### src/rtl/ps2_cursor_tracker.sv
// ps2_cursor_tracker
// Assembles PS/2 mouse bytes into 3-byte (standard) or 4-byte (IntelliMouse)
// packets and maintains a cursor position clamped to the visible screen,
// together with button and wheel state.
//
// Ports:
//   clk          - system clock (50 MHz domain)
//   reset        - synchronous, active-high
//   mouse_data   - received PS/2 byte
//   mouse_valid  - one-cycle strobe qualifying mouse_data
//   cursor_x/y   - cursor column/row (row 0 = top), clamped to the screen
//   btn_*        - button state from the last good packet
//   wheel_delta  - signed wheel movement of the last packet (0 for 3-byte mode)
//   packet_valid - one-cycle pulse when the outputs above update
//   sync_error   - one-cycle pulse when a byte or partial packet is discarded
module ps2_cursor_tracker #(
  parameter int unsigned SCREEN_W    = 640,
  parameter int unsigned SCREEN_H    = 480,
  parameter int unsigned X_INIT      = 320,
  parameter int unsigned Y_INIT      = 240,
  parameter int unsigned PKT_BYTES   = 3,
  parameter int unsigned TIMEOUT_CYC = 50000
) (
  input  logic       clk,
  input  logic       reset,
  input  logic [7:0] mouse_data,
  input  logic       mouse_valid,
  output logic [9:0] cursor_x,
  output logic [9:0] cursor_y,
  output logic       btn_left,
  output logic       btn_right,
  output logic       btn_middle,
  output logic [3:0] wheel_delta,
  output logic       packet_valid,
  output logic       sync_error
);

  if (PKT_BYTES != 3 && PKT_BYTES != 4) begin : g_bad_pkt_bytes
    $error("ps2_cursor_tracker: PKT_BYTES must be 3 or 4");
  end

  localparam int unsigned CW = $clog2(TIMEOUT_CYC + 1);
  localparam logic [CW-1:0] IDLE_LAST = CW'(TIMEOUT_CYC - 1);

  localparam logic [9:0] X_MAX10 = 10'(SCREEN_W - 1);
  localparam logic [9:0] Y_MAX10 = 10'(SCREEN_H - 1);
  localparam logic signed [11:0] X_MAX = {2'b00, X_MAX10};
  localparam logic signed [11:0] Y_MAX = {2'b00, Y_MAX10};
  localparam logic [9:0] X_RST = 10'(X_INIT);
  localparam logic [9:0] Y_RST = 10'(Y_INIT);

  typedef enum logic [1:0] {
    S_STATUS,
    S_DX,
    S_DY,
    S_DZ
  } state_t;

  state_t          state_q, state_d;
  logic [CW-1:0]   idle_q, idle_d;
  logic [7:0]      stat_q, stat_d;
  logic [7:0]      bx_q, bx_d;
  logic [7:0]      by_q, by_d;
  logic [9:0]      cx_q, cx_d;
  logic [9:0]      cy_q, cy_d;
  logic [2:0]      btn_q, btn_d;
  logic [3:0]      wheel_q, wheel_d;
  logic            pkt_q, pkt_d;
  logic            err_q, err_d;

  // Bit 3 of the status byte is only the always-one sync marker.
  logic unused_stat_sync;
  assign unused_stat_sync = stat_q[3];

  logic                finish;
  logic [7:0]          byte_y;
  logic [8:0]          dx9, dy9;
  logic signed [11:0]  nx, ny;

  // In 3-byte mode the Y byte is the final byte and is still on mouse_data
  // when the packet completes; in 4-byte mode it was latched earlier.
  assign byte_y = (PKT_BYTES == 4) ? by_q : mouse_data;
  assign dx9    = stat_q[6] ? 9'd0 : {stat_q[4], bx_q};
  assign dy9    = stat_q[7] ? 9'd0 : {stat_q[5], byte_y};
  assign nx     = $signed({2'b00, cx_q}) + $signed({{3{dx9[8]}}, dx9});
  assign ny     = $signed({2'b00, cy_q}) - $signed({{3{dy9[8]}}, dy9});

  always_comb begin
    state_d = state_q;
    idle_d  = idle_q;
    stat_d  = stat_q;
    bx_d    = bx_q;
    by_d    = by_q;
    cx_d    = cx_q;
    cy_d    = cy_q;
    btn_d   = btn_q;
    wheel_d = wheel_q;
    pkt_d   = 1'b0;
    err_d   = 1'b0;
    finish  = 1'b0;

    if (state_q == S_STATUS) begin
      idle_d = '0;
      if (mouse_valid) begin
        if (mouse_data[3]) begin
          stat_d  = mouse_data;
          state_d = S_DX;
        end else begin
          err_d = 1'b1;
        end
      end
    end else if (mouse_valid) begin
      idle_d = '0;
      case (state_q)
        S_DX: begin
          bx_d    = mouse_data;
          state_d = S_DY;
        end
        S_DY: begin
          if (PKT_BYTES == 4) begin
            by_d    = mouse_data;
            state_d = S_DZ;
          end else begin
            finish  = 1'b1;
            state_d = S_STATUS;
          end
        end
        default: begin
          finish  = 1'b1;
          state_d = S_STATUS;
        end
      endcase
    end else if (idle_q == IDLE_LAST) begin
      state_d = S_STATUS;
      idle_d  = '0;
      err_d   = 1'b1;
    end else begin
      idle_d = idle_q + 1'b1;
    end

    if (finish) begin
      pkt_d = 1'b1;
      btn_d = stat_q[2:0];
      if (nx[11])          cx_d = '0;
      else if (nx > X_MAX) cx_d = X_MAX10;
      else                 cx_d = nx[9:0];
      if (ny[11])          cy_d = '0;
      else if (ny > Y_MAX) cy_d = Y_MAX10;
      else                 cy_d = ny[9:0];
      wheel_d = (PKT_BYTES == 4) ? mouse_data[3:0] : 4'd0;
    end
  end

  always_ff @(posedge clk) begin
    if (reset) begin
      state_q <= S_STATUS;
      idle_q  <= '0;
      stat_q  <= '0;
      bx_q    <= '0;
      by_q    <= '0;
      cx_q    <= X_RST;
      cy_q    <= Y_RST;
      btn_q   <= '0;
      wheel_q <= '0;
      pkt_q   <= 1'b0;
      err_q   <= 1'b0;
    end else begin
      state_q <= state_d;
      idle_q  <= idle_d;
      stat_q  <= stat_d;
      bx_q    <= bx_d;
      by_q    <= by_d;
      cx_q    <= cx_d;
      cy_q    <= cy_d;
      btn_q   <= btn_d;
      wheel_q <= wheel_d;
      pkt_q   <= pkt_d;
      err_q   <= err_d;
    end
  end

  assign cursor_x     = cx_q;
  assign cursor_y     = cy_q;
  assign btn_left     = btn_q[0];
  assign btn_right    = btn_q[1];
  assign btn_middle   = btn_q[2];
  assign wheel_delta  = wheel_q;
  assign packet_valid = pkt_q;
  assign sync_error   = err_q;

endmodule

### config.mk
export PLATFORM = ihp-sg13g2
export DESIGN_NAME = ps2_cursor_tracker
export DESIGN_NICKNAME = d
export VERILOG_FILES = /design/src/rtl/ps2_cursor_tracker.sv
export SDC_FILE = /design/constraint.sdc
export NUM_CORES = 1
export LEC_CHECK = 0
export ABC_CLOCK_PERIOD_IN_PS = 2400
export BUFFER_PORTS_ARGS = -buffer_cell sg13g2_buf_2
export CAP_MARGIN = 20
export CORE_ASPECT_RATIO = 1.5
export CORE_MARGIN = 20
export CORE_UTILIZATION = 56
export CTS_CLUSTER_DIAMETER = 30
export DETAILED_ROUTE_END_ITERATION = 6
export PLACE_DENSITY = 0.81
export RECOVER_POWER = 25
export SETUP_SLACK_MARGIN = 0.5
export SLEW_MARGIN = 20
export SYNTH_ARGS = -nofsm -noshare
export SYNTH_HDL_FRONTEND = slang
export SYNTH_SLANG_ARGS = --single-unit
### constraint.sdc
create_clock -name clk -period 2.4 [get_ports clk]
set_input_delay 0.6 -clock clk [delete_from_list [all_inputs] [get_ports clk]]
set_output_delay 0.6 -clock clk [all_outputs]
set_load 0.05 [all_outputs]
==> results of run 1 <==
## layout make-up
type / count / area [um^2]
repair buffers: 99 / 844
inverters: 27 / 151
flip-flops and latches: 57 / 2800
tie cells: 62 / 450
clock inverters: 7 / 38.1
clock buffers: 17 / 392
fillers: 629 / 4020
multi-input cells: 398 / 3910
## logic make-up (layout without fill, tap and decap cells)
logic type	after synthesis	count (layout)	share of synthesized area, %
xor gates and xnor gates	29	29	5.78
and+or+nand+nor	246	246	29.0
DFF	57	57	38.4
AOI/OAI and AO/OA	114	114	16.0
buffers and inverters	72	150	8.40
muxes	9	9	2.27
other	2	62	0.199
## per-stage QoR
step | hold WS, ns | area, um^2 | worst slack [ns]
2_1_floorplan | 0.271 | 7730 | 0.421
3_3_place_gp | 0.285 | 7750 | 0.154
3_5_place_dp | 0.295 | 7750 | 0.0340
4_1_cts | 0.305 | 8300 | 0.506
5_1_grt | 0.325 | 8580 | 0.395
6_report | 0.300 | 8580 | 0.458
## metal layers
layer,GRT usage [%],wire length (um),share of wire [%]
Metal2,24.4,7990,55
Metal4,0,1090,7.4
Metal3,11.2,5510,38
Metal5,0,19,0.13
## cells in the final DEF (no fill, tap or decap), drive strengths merged, types with 12 or more instances in the layout
master / n
buf: 116
nor2b: 21
a21oi: 49
nand3: 25
dfrbpq: 57
inv: 34
nand2: 63
o21ai: 35
and2: 12
a221oi: 15
nor3: 15
tiehi: 57
nor2: 65
xnor2: 18
## report_power, final
part | switching, W | internal (W)
Combinational | 0.000159 | 0.0000944
Clock | 0.000286 | 0.000510
Sequential | 0.0000193 | 0.00130
## sequential cells by signal (all words and copies together) (netlist names)
name	cells
cursor_y	9
sync_error	1
packet_valid	1
idle_q	16
stat_q	7
cursor_x	10
btn_q	3
bx_q	8
state_q	2
## critical path, cell delays in order
cell      delay, ns
buf_16         0.06
nand2b_2       0.10
a221oi_1       0.23
o21ai_1        0.17
nand3_1        0.11
nand3_1        0.16
buf_1          0.11
o21ai_1        0.12
and2_1         0.20
nand3_1        0.11
mux2_1         0.13
nand3_1        0.05
## worst max path at each step
| stage | startpoint | slack [ns] | cells past startpoint | end |
|---|---|---|---|---|
| 6_report | mouse_data[1] | 0.46 | 12 | cursor_y[2] |
| 5_1_grt | mouse_data[1] | 0.40 | 12 | cursor_y[2] |
| 4_1_cts | mouse_data[0] | 0.51 | 11 | cursor_y[4] |
| 3_5_place_dp | mouse_data[1] | 0.03 | 11 | cursor_y[5] |
| 3_3_place_gp | mouse_data[1] | 0.15 | 11 | cursor_y[5] |
| 2_1_floorplan | mouse_data[1] | 0.42 | 11 | cursor_y[0] |
## timing repair
| action | 4_1_cts | 5_1_grt |
|---|---|---|
| hold endpoints to repair | 0 | 0 |
| setup buffers | 14 | 26 |
| setup endpoints to repair | 12 | 15 |
| hold buffers | 0 | 0 |
| gates cloned | 0 | 0 |
| gates resized for setup | 2 | 19 |
| pin swaps | 11 | 25 |
==> flow_summary.json, run 1 <==
{
  "outcome": "finished, violations left",
  "violations": "fanout limit",
  "hold_path.startpoint": "idle_q[0]",
  "drive_gt1_share_pct": 11.7,
  "min_path_type": "reg2reg",
  "drv_fanout": 1,
  "drcViolationCount": 0,
  "fin_crit_sh_pct": 80.9,
  "cp-end-kind": "register",
  "whs_endpoint": "idle_q[0]",
  "synth_common_cells": "nor2_1, nand2_1, dfrbpq_1",
  "yosysTopAreaCell": "dfrbpq_1",
  "reg2reg_to": "cursor_x[1]",
  "setup_viol": 0,
  "hold_viol_final": 0,
  "grt_overflow_total": 0,
  "r2r-start": "cursor_x[0]",
  "tap-cell-count": 0,
  "nNetsFinal": 673,
  "synth_seq_cells": 57,
  "clkSlewWorstSetupHoldPaths_ns": 0.03,
  "synth_area_leaders": "dfrbpq_1, nor2_1, nand2_1, a21oi_1, o21ai_1",
  "drv_cap": 0,
  "antennaDiodeCount": 0,
  "synthDistinctLibCells": 38,
  "insertion_delay_ns": 0.33,
  "die_h_um": 180,
  "ant_nets": 0,
  "syn-cell-area_um2": 7280,
  "dieArea_um2": 23900,
  "synthCells": 529,
  "io-pin-count": 40,
  "synth_top_area_share_pct": 38.4,
  "max_freq_ghz": 0.515,
  "cts_buffers": 17,
  "dp_hpwl_um": 10900,
  "synth_seq_area_share_pct": 38.4,
  "place_inst": 603,
  "fin_util_pct": 68.1,
  "crit_arrival_ns": 2.15,
  "yosysWarnings": 1,
  "place_congestion": 0.485,
  "holdPathStages": 1,
  "p_total_w": 0.00237,
  "wl_per_cell_um": 21.9,
  "rows": 36,
  "p_per_area_nw_per_um2": 276,
  "fin_tns_setup_ns": 0,
  "required_ns": 2.60,
  "tritoncts": "done",
  "worstSetupStartpointType": "input port",
  "yosys_most_used_dff": "dfrbpq_1",
  "syn_area_per_cell_um2": 13.8,
  "cts_root_buffer": "buf_4",
  "antenna_found_initial": 0,
  "path_max_fanout": 7,
  "groute.usage.overall_pct": 8.44,
  "core_region_area_um2": 12600,
  "r2r_setup_slack_ns": 0.52,
  "htreeDepth": 4,
  "first_global_vias": 3576,
  "grt_setup_unrepaired": "true",
  "grt_pass1_wl_um": 22400,
  "tightest_slew_ns": 0.242,
  "start_util_pct": 57.7,
  "synth_most_common_cell": "nor2_1",
  "reg2reg_depth": 11,
  "finalCriticalPeriod_ns": 1.94,
  "area_growth_pct": 17.9,
  "critical_path_class": "in2reg",
  "grt_max_degree": 17,
  "leakage_nw": 296,
  "vias": 4091,
  "drv_slew": 0,
  "clock_path_buffers": 2,
  "fp.dieW_um": 133,
  "clock_sinks": 57,
  "worst_clock_skew_ns": 0.00435,
  "routed_wl_um": 14600,
  "slew_headroom_pct": 90.4,
  "ir_drop_mv": 2.23,
  "port-buffer-count": 34,
  "drt_pass1_iterations": 4,
  "viasPerCell": 6.13,
  "fin_cells": 667,
  "drt_iter0_drc": 311
}
(Power assumes the default switching activity.)
==> run 2, diff against run 1 <==
--- a/config.mk
+++ b/config.mk
@@ -5,7 +5,7 @@
 export SDC_FILE = /design/constraint.sdc
 export NUM_CORES = 1
 export LEC_CHECK = 0
-export ABC_CLOCK_PERIOD_IN_PS = 2400
+export ABC_CLOCK_PERIOD_IN_PS = 2000
 export BUFFER_PORTS_ARGS = -buffer_cell sg13g2_buf_2
 export CAP_MARGIN = 20
 export CORE_ASPECT_RATIO = 1.5
==> constraint.sdc (replaced) <==
create_clock -name clk -period 2 [get_ports clk]
set_input_delay 0.5 -clock clk [delete_from_list [all_inputs] [get_ports clk]]
set_output_delay 0.5 -clock clk [all_outputs]
set_load 0.05 [all_outputs]
==> run 2 against run 1 <==
Effect of this change: the flow still finishes with violations (fanout limit); clock-buffer cell count did not move; register-to-register slack lost 0.38 ns; first-iteration DRC count up 5.5%; power rose by 21%; sequential share of layout area is 1.5 points lower; hold slack worse by 0.00086 ns; sequential power rose by 20%; sequential cell count unchanged; non-clock buffer count rose by 41; utilization is 3.6 points higher; critical path type is now reg2reg; highest routed layer unchanged.
==> flow_summary.json, run 2 (synthesis gave the netlist of run 1 again) <==
{
  "cp.buffers_inverters": 4,
  "drt_iter0_drc": 328,
  "timing.hold.ws_ns": 0.300,
  "reg2reg_to": "cursor_x[4]",
  "tightest_slew_ns": 0.385,
  "vias": 4237,
  "reg2reg_depth": 13,
  "first_global_vias": 3941,
  "antenna_found_initial": 0,
  "cpLargestDelayFamily": "compound AO/OA/AOI/OAI gates",
  "largest_reg_flops": 16,
  "cp_slowest_cell": "dfrbpq_2",
  "leakage_nw": 273,
  "grt_overflow_total": 0,
  "grt_pass1_wl_um": 24400,
  "r2r-start": "cursor_x[2]",
  "hold_viol_final": 0,
  "die_h_um": 180,
  "path_cells": "buf_1 -> a21oi_1 -> a221oi_1 -> nor4_2 -> buf_1 -> o21ai_1 -> and2_2 -> o21ai_1 -> buf_8 -> buf_1 -> a21oi_1 -> o21ai_1 -> nand3_1",
  "required_ns": 2.20,
  "clkSlewWorstSetupHoldPaths_ns": 0.03,
  "core_region_area_um2": 12600,
  "slew_headroom_pct": 84.6,
  "cp-startpoint": "cursor_x[2]",
  "final_cell_area_um2": 9030,
  "nNetsFinal": 714,
  "final_common_cell": "buf_1",
  "insertion_delay_ns": 0.33,
  "cp-end-kind": "register",
  "io-pin-count": 40,
  "fin_util_pct": 71.7,
  "r2r_setup_slack_ns": 0.14,
  "drv_fanout": 1,
  "pre_cts_ws_ns": -0.150,
  "power_frac_seq_pct": 55.3,
  "drive_gt1_share_pct": 14.4,
  "violations": "fanout limit",
  "p_clk_share_pct": 33.3,
  "regMostFlops": "idle_q",
  "area_growth_pct": 24.1,
  "routed_wl_um": 15300,
  "start_util_pct": 57.7,
  "viasPerCell": 5.98,
  "max_freq_ghz": 0.538,
  "place_congestion": 0.494,
  "path_max_fanout": 6,
  "dieArea_um2": 23900,
  "timing.final.ws_setup_ns": 0.142,
  "setup_viol": 0,
  "critical_path_class": "reg2reg",
  "fp.dieW_um": 133,
  "tap-cell-count": 0,
  "combPwrFrac_pct": 11.3,
  "clock_sinks": 57,
  "switching_power_w": 0.000562,
  "worst-path-stages": 13,
  "antennaDiodeCount": 0,
  "worst_clock_skew_ns": 0.00571,
  "cts_root_buffer": "buf_4",
  "ant_nets": 0,
  "drv_slew": 0,
  "tritoncts": "done",
  "switching_share_pct": 19.6,
  "cts_buffers": 17,
  "crit_arrival_ns": 2.06,
  "htreeDepth": 4,
  "worstSetupStartpointType": "register",
  "outcome": "finished, violations left",
  "port-buffer-count": 34,
  "place_area_um2": 7940,
  "endpoint": "cursor_x[4]",
  "crit_path_max_incr_delay_ns": 0.20,
  "drt_pass1_iterations": 4,
  "drcViolationCount": 0,
  "wl_per_cell_um": 21.7,
  "p_per_area_nw_per_um2": 317,
  "intPower_w": 0.00230,
  "grt_setup_unrepaired": "true",
  "grt_max_degree": 17,
  "finalCriticalPeriod_ns": 1.86,
  "drv_cap": 0,
  "dp_hpwl_um": 11300,
  "groute.usage.overall_pct": 9.14,
  "clock_path_buffers": 2,
  "min_path_type": "reg2reg",
  "final_cell_mix": "buf_1, nand2_1, nor2_1",
  "rows": 36,
  "ir_drop_mv": 2.21,
  "fin_crit_sh_pct": 92.9
}
[run 2: cell count changes in the layout (fill, tap and decap cells not counted), moves of 3 or more]
cell | before | now
nor2_1 | 65 | 60
buf_8 | 17 | 20
dfrbpq_2 | 5 | 12
nor2_2 | 0 | 5
dfrbpq_1 | 52 | 45
buf_1 | 61 | 96
[run 2: worst min-delay path, cell delays in order (launching register included)]
cell      delay [ns]
dfrbpq_1        0.18
nand2_1         0.04
a21oi_1         0.05
[run 2: worst min path at each step]
stage                     startpoint         to  slack, ns  cells after the start
after floorplan            idle_q[0]  idle_q[0]       0.27                      1
after global placement     stat_q[0]   btn_q[0]       0.28                      2
after detailed placement   stat_q[1]   btn_q[1]       0.29                      2
after CTS                  idle_q[0]  idle_q[0]       0.28                      1
after global routing       stat_q[2]   btn_q[2]       0.31                      2
final                      stat_q[2]   btn_q[2]       0.30                      2
[run 2: cell type report]
class                   instances  area (um^2)
inverters                      27          156
flip-flops and latches         57         2810
clock buffers                  17          392
clock inverters                 7         38.1
multi-input cells             398         3950
tie cells                      62          450
fillers                       612         3570
repair buffers                140         1230
[run 2: through the flow]
stage               power [W]  setup TNS, ns  instances
finish                0.00286              0        708
floorplan             0.00182              0        589
global route          0.00297        -0.0269        708
CTS                   0.00286              0        684
global placement      0.00187         -0.186        623
detailed placement    0.00188         -0.755        623
[run 2: timing repair]
item                                    in CTS  in global routing
endpoints found under the setup margin      22                 23
pin swaps                                   38                 39
setup buffers                               37                 24
hold buffers                                 0                  0
resized for setup                           20                 21
[run 2: routing by layer]
layer | track usage, % | vias to the layer above | routed length, um
Metal5 | 0 | - | 6
Metal4 | 1.11 | 2 | 1560
Metal3 | 11.5 | 237 | 5400
Metal2 | 26.2 | 1871 | 8380
Metal1 | - | 2127 | -
[run 2: power groups by stage]
stage / combinational, W / clock (W) / sequential, W
global placement: 0.000276 / 0 / 0.00160
finish: 0.000325 / 0.000954 / 0.00159
CTS: 0.000299 / 0.000979 / 0.00158
global route: 0.000358 / 0.00102 / 0.00159
floorplan: 0.000216 / 0 / 0.00161
detailed placement: 0.000284 / 0 / 0.00160
==> run 3, diff against run 2 <==
--- a/config.mk
+++ b/config.mk
@@ -5,6 +5,7 @@
 export SDC_FILE = /design/constraint.sdc
 export NUM_CORES = 1
 export LEC_CHECK = 0
+export ABC_AREA = 1
 export ABC_CLOCK_PERIOD_IN_PS = 2000
 export BUFFER_PORTS_ARGS = -buffer_cell sg13g2_buf_2
 export CAP_MARGIN = 20
@@ -13,7 +14,7 @@
 export CORE_UTILIZATION = 56
 export CTS_CLUSTER_DIAMETER = 30
 export DETAILED_ROUTE_END_ITERATION = 6
-export PLACE_DENSITY = 0.81
+export PLACE_DENSITY = 0.83
 export RECOVER_POWER = 25
 export SETUP_SLACK_MARGIN = 0.5
 export SLEW_MARGIN = 20
==> run 3 against run 2 <==
Effect of this change: the flow still finishes with violations (fanout limit); final area decreased by 14%; fmax is 7.8% higher; critical path depth rose by 7; clock power is essentially flat; register-to-register slack better by 0.13 ns; utilization is 5.6 points higher; synthesized area decreased by 19%; critical path type unchanged; die area decreased by 14%; first-iteration DRC count is 7.0% lower; power down 2.9%; combinational power down 24%.
==> flow_summary.json, run 3 <==
{
  "tritoncts": "done",
  "p_total_w": 0.00278,
  "core_region_area_um2": 10100,
  "cp.buffers_inverters": 12,
  "drt_iter0_drc": 305,
  "synth_top_area_share_pct": 47.2,
  "crit_path_max_incr_delay_ns": 0.22,
  "insertion_delay_ns": 0.33,
  "slew_headroom_pct": 90.1,
  "first_global_vias": 2902,
  "grt_setup_unrepaired": "true",
  "io-pin-count": 40,
  "fp.dieW_um": 124,
  "intPower_w": 0.00226,
  "critical_path_class": "reg2reg",
  "switching_share_pct": 18.7,
  "routed_wl_um": 12000,
  "die_h_um": 166,
  "drv_cap": 0,
  "cts_buffers": 17,
  "drv_slew": 0,
  "htreeDepth": 4,
  "power_frac_seq_pct": 56.7,
  "ir_drop_mv": 9.35,
  "place_congestion": 0.494,
  "combPwrFrac_pct": 8.9,
  "p_per_area_nw_per_um2": 356,
  "p_clk_share_pct": 34.4,
  "final_cell_mix": "buf_1, nand2_1, tiehi",
  "cp_slowest_cell": "dfrbpq_2",
  "antenna_found_initial": 0,
  "synth_seq_area_share_pct": 47.2,
  "clock_sinks": 57,
  "wl_per_cell_um": 19.4,
  "rows": 32,
  "clkSlewWorstSetupHoldPaths_ns": 0.03,
  "synth_common_cells": "nand2_1, dfrbpq_1, inv_1",
  "dp_hpwl_um": 8150,
  "synth_area_leaders": "dfrbpq_1, nand2_1, a21oi_1, nand3_1, inv_1",
  "yosysWarnings": 1,
  "start_util_pct": 58.5,
  "grt_overflow_total": 0,
  "synthDistinctLibCells": 29,
  "vias": 3305,
  "grt_pass1_wl_um": 17600,
  "groute.usage.overall_pct": 7.67,
  "drcViolationCount": 0,
  "drive_gt1_share_pct": 20.5,
  "dieArea_um2": 20500,
  "place_area_um2": 6700,
  "holdPathStages": 2,
  "tightest_slew_ns": 0.249,
  "min_path_type": "reg2reg",
  "viasPerCell": 5.32,
  "grt_max_degree": 17,
  "wl_metal2_um": 7040,
  "violations": "fanout limit",
  "port-buffer-count": 34,
  "regMostFlops": "idle_q",
  "yosys_most_used_dff": "dfrbpq_1",
  "required_ns": 2.21,
  "worst_clock_skew_ns": 0.00873,
  "tap-cell-count": 0,
  "syn_area_per_cell_um2": 13.9,
  "largest_reg_flops": 16,
  "hold_viol_final": 0,
  "final_common_cell": "buf_1",
  "crit_arrival_ns": 1.93,
  "cts_root_buffer": "buf_4",
  "antennaDiodeCount": 0,
  "setup_viol": 0,
  "dr_wl_metal3_um": 4020,
  "path_cells": "inv_8 -> nand3_1 -> o21ai_1 -> nand2_1 -> nand2_2 -> buf_1 -> buf_1 -> buf_1 -> buf_1 -> buf_1 -> buf_1 -> buf_1 -> buf_1 -> buf_1 -> buf_1 -> buf_1 -> xnor2_1 -> nand3_1 -> nand2_1 -> nand2_1",
  "finalCriticalPeriod_ns": 1.72,
  "clock_path_buffers": 2,
  "area_growth_pct": 31.9,
  "multiInputGateArea_um2": 2790,
  "synth_seq_cells": 57,
  "outcome": "finished, violations left",
  "drv_fanout": 1,
  "worst-path-stages": 20,
  "nNetsFinal": 627,
  "drt_pass1_iterations": 4,
  "max_freq_ghz": 0.580,
  "syn-cell-area_um2": 5910,
  "ant_nets": 0,
  "leakage_nw": 193,
  "wl_metal4_um": 966,
  "worstSetupStartpointType": "register",
  "register_area_um2": 2800,
  "cpLargestDelayFamily": "buffers and inverters",
  "reg2reg_depth": 20,
  "hold_buffers": 0,
  "synthCells": 424,
  "cpMostUsedCell": "buf_1",
  "fillCellCount": 445,
  "cp-end-kind": "register",
  "switching_power_w": 0.000521,
  "yosysTopAreaCell": "dfrbpq_1",
  "path_max_fanout": 7,
  "synth_most_common_cell": "nand2_1",
  "final_cell_area_um2": 7800,
  "fin_crit_sh_pct": 86.2
}
==> run 3: worst paths after layout <==
| path | slack [ns] | to | from |
|---|---|---|---|
| hold / removal | 0.30 | btn_q[1] | btn_q[1] |
| hold reg to reg | 0.30 | btn_q[1] | btn_q[1] |
| setup / recovery | 0.28 | cursor_x[3] | stat_q[6] |
| setup reg to reg | 0.28 | cursor_x[3] | stat_q[6] |
==> run 3: tightest hold or removal path, stage by stage, from the launching register on <==
cell,delay (ns)
dfrbpq_1,0.18
nand2_1,0.04
o21ai_1,0.04
==> run 3: repair_timing <==
action	CTS	global route
pin swaps	8	19
gates resized for setup	10	23
setup endpoints to repair	22	28
endpoints found under the hold margin	0	0
setup buffers	38	38
==> run 3: stage by stage <==
step	setup WS [ns]	setup TNS, ns	utilization [%]	std cells	hold WS, ns
detailed placement	-0.00254	-0.00254	66.4	521	0.264
floorplan	0.247	0	-	484	0.246
finish	0.277	0	77.2	621	0.297
global placement	0.0818	0	66.4	521	0.259
global route	0.106	0	77.2	621	0.310
CTS	0.346	0	73.8	583	0.266
==> run 3: area by class of cell <==
type,instances,share of cell area (%)
Tie cell,62,5.77
Inverter,53,4.07
Multi-Input combinational cell,298,35.8
Clock inverter,7,0.488
Sequential cell,57,35.9
Clock buffer,17,5.02
Timing Repair Buffer,127,12.9
==> run 3: routing by layer <==
| layer | GRT usage, % | share of wire [%] | vias to the layer above |
|---|---|---|---|
| Metal1 | - | - | 1727 |
| Metal2 | 22.6 | 58 | 1408 |
| Metal3 | 9.48 | 33 | 166 |
| Metal4 | 0.314 | 8.0 | 4 |
| Metal5 | 0 | 0.13 | - |
==> run 3: power by group through the flow <==
stage / clock (W) / sequential, W / combinational [W]
2_1_floorplan: 0 / 0.00160 / 0.000162
3_3_place_gp: 0 / 0.00159 / 0.000215
3_5_place_dp: 0 / 0.00159 / 0.000221
4_1_cts: 0.000969 / 0.00157 / 0.000234
5_1_grt: 0.00102 / 0.00158 / 0.000273
6_report: 0.000957 / 0.00158 / 0.000248
==> run 3: cells by family after synthesis <==
logic type             Yosys count  share of synthesized area (%)
other                            2                          0.245
AO/OA/AOI/OAI                   59                           9.20
AND/OR/NAND/NOR                221                           31.7
flip-flops                      57                           47.2
XOR/XNOR                        18                           4.42
buffers and inverters           67                           7.24
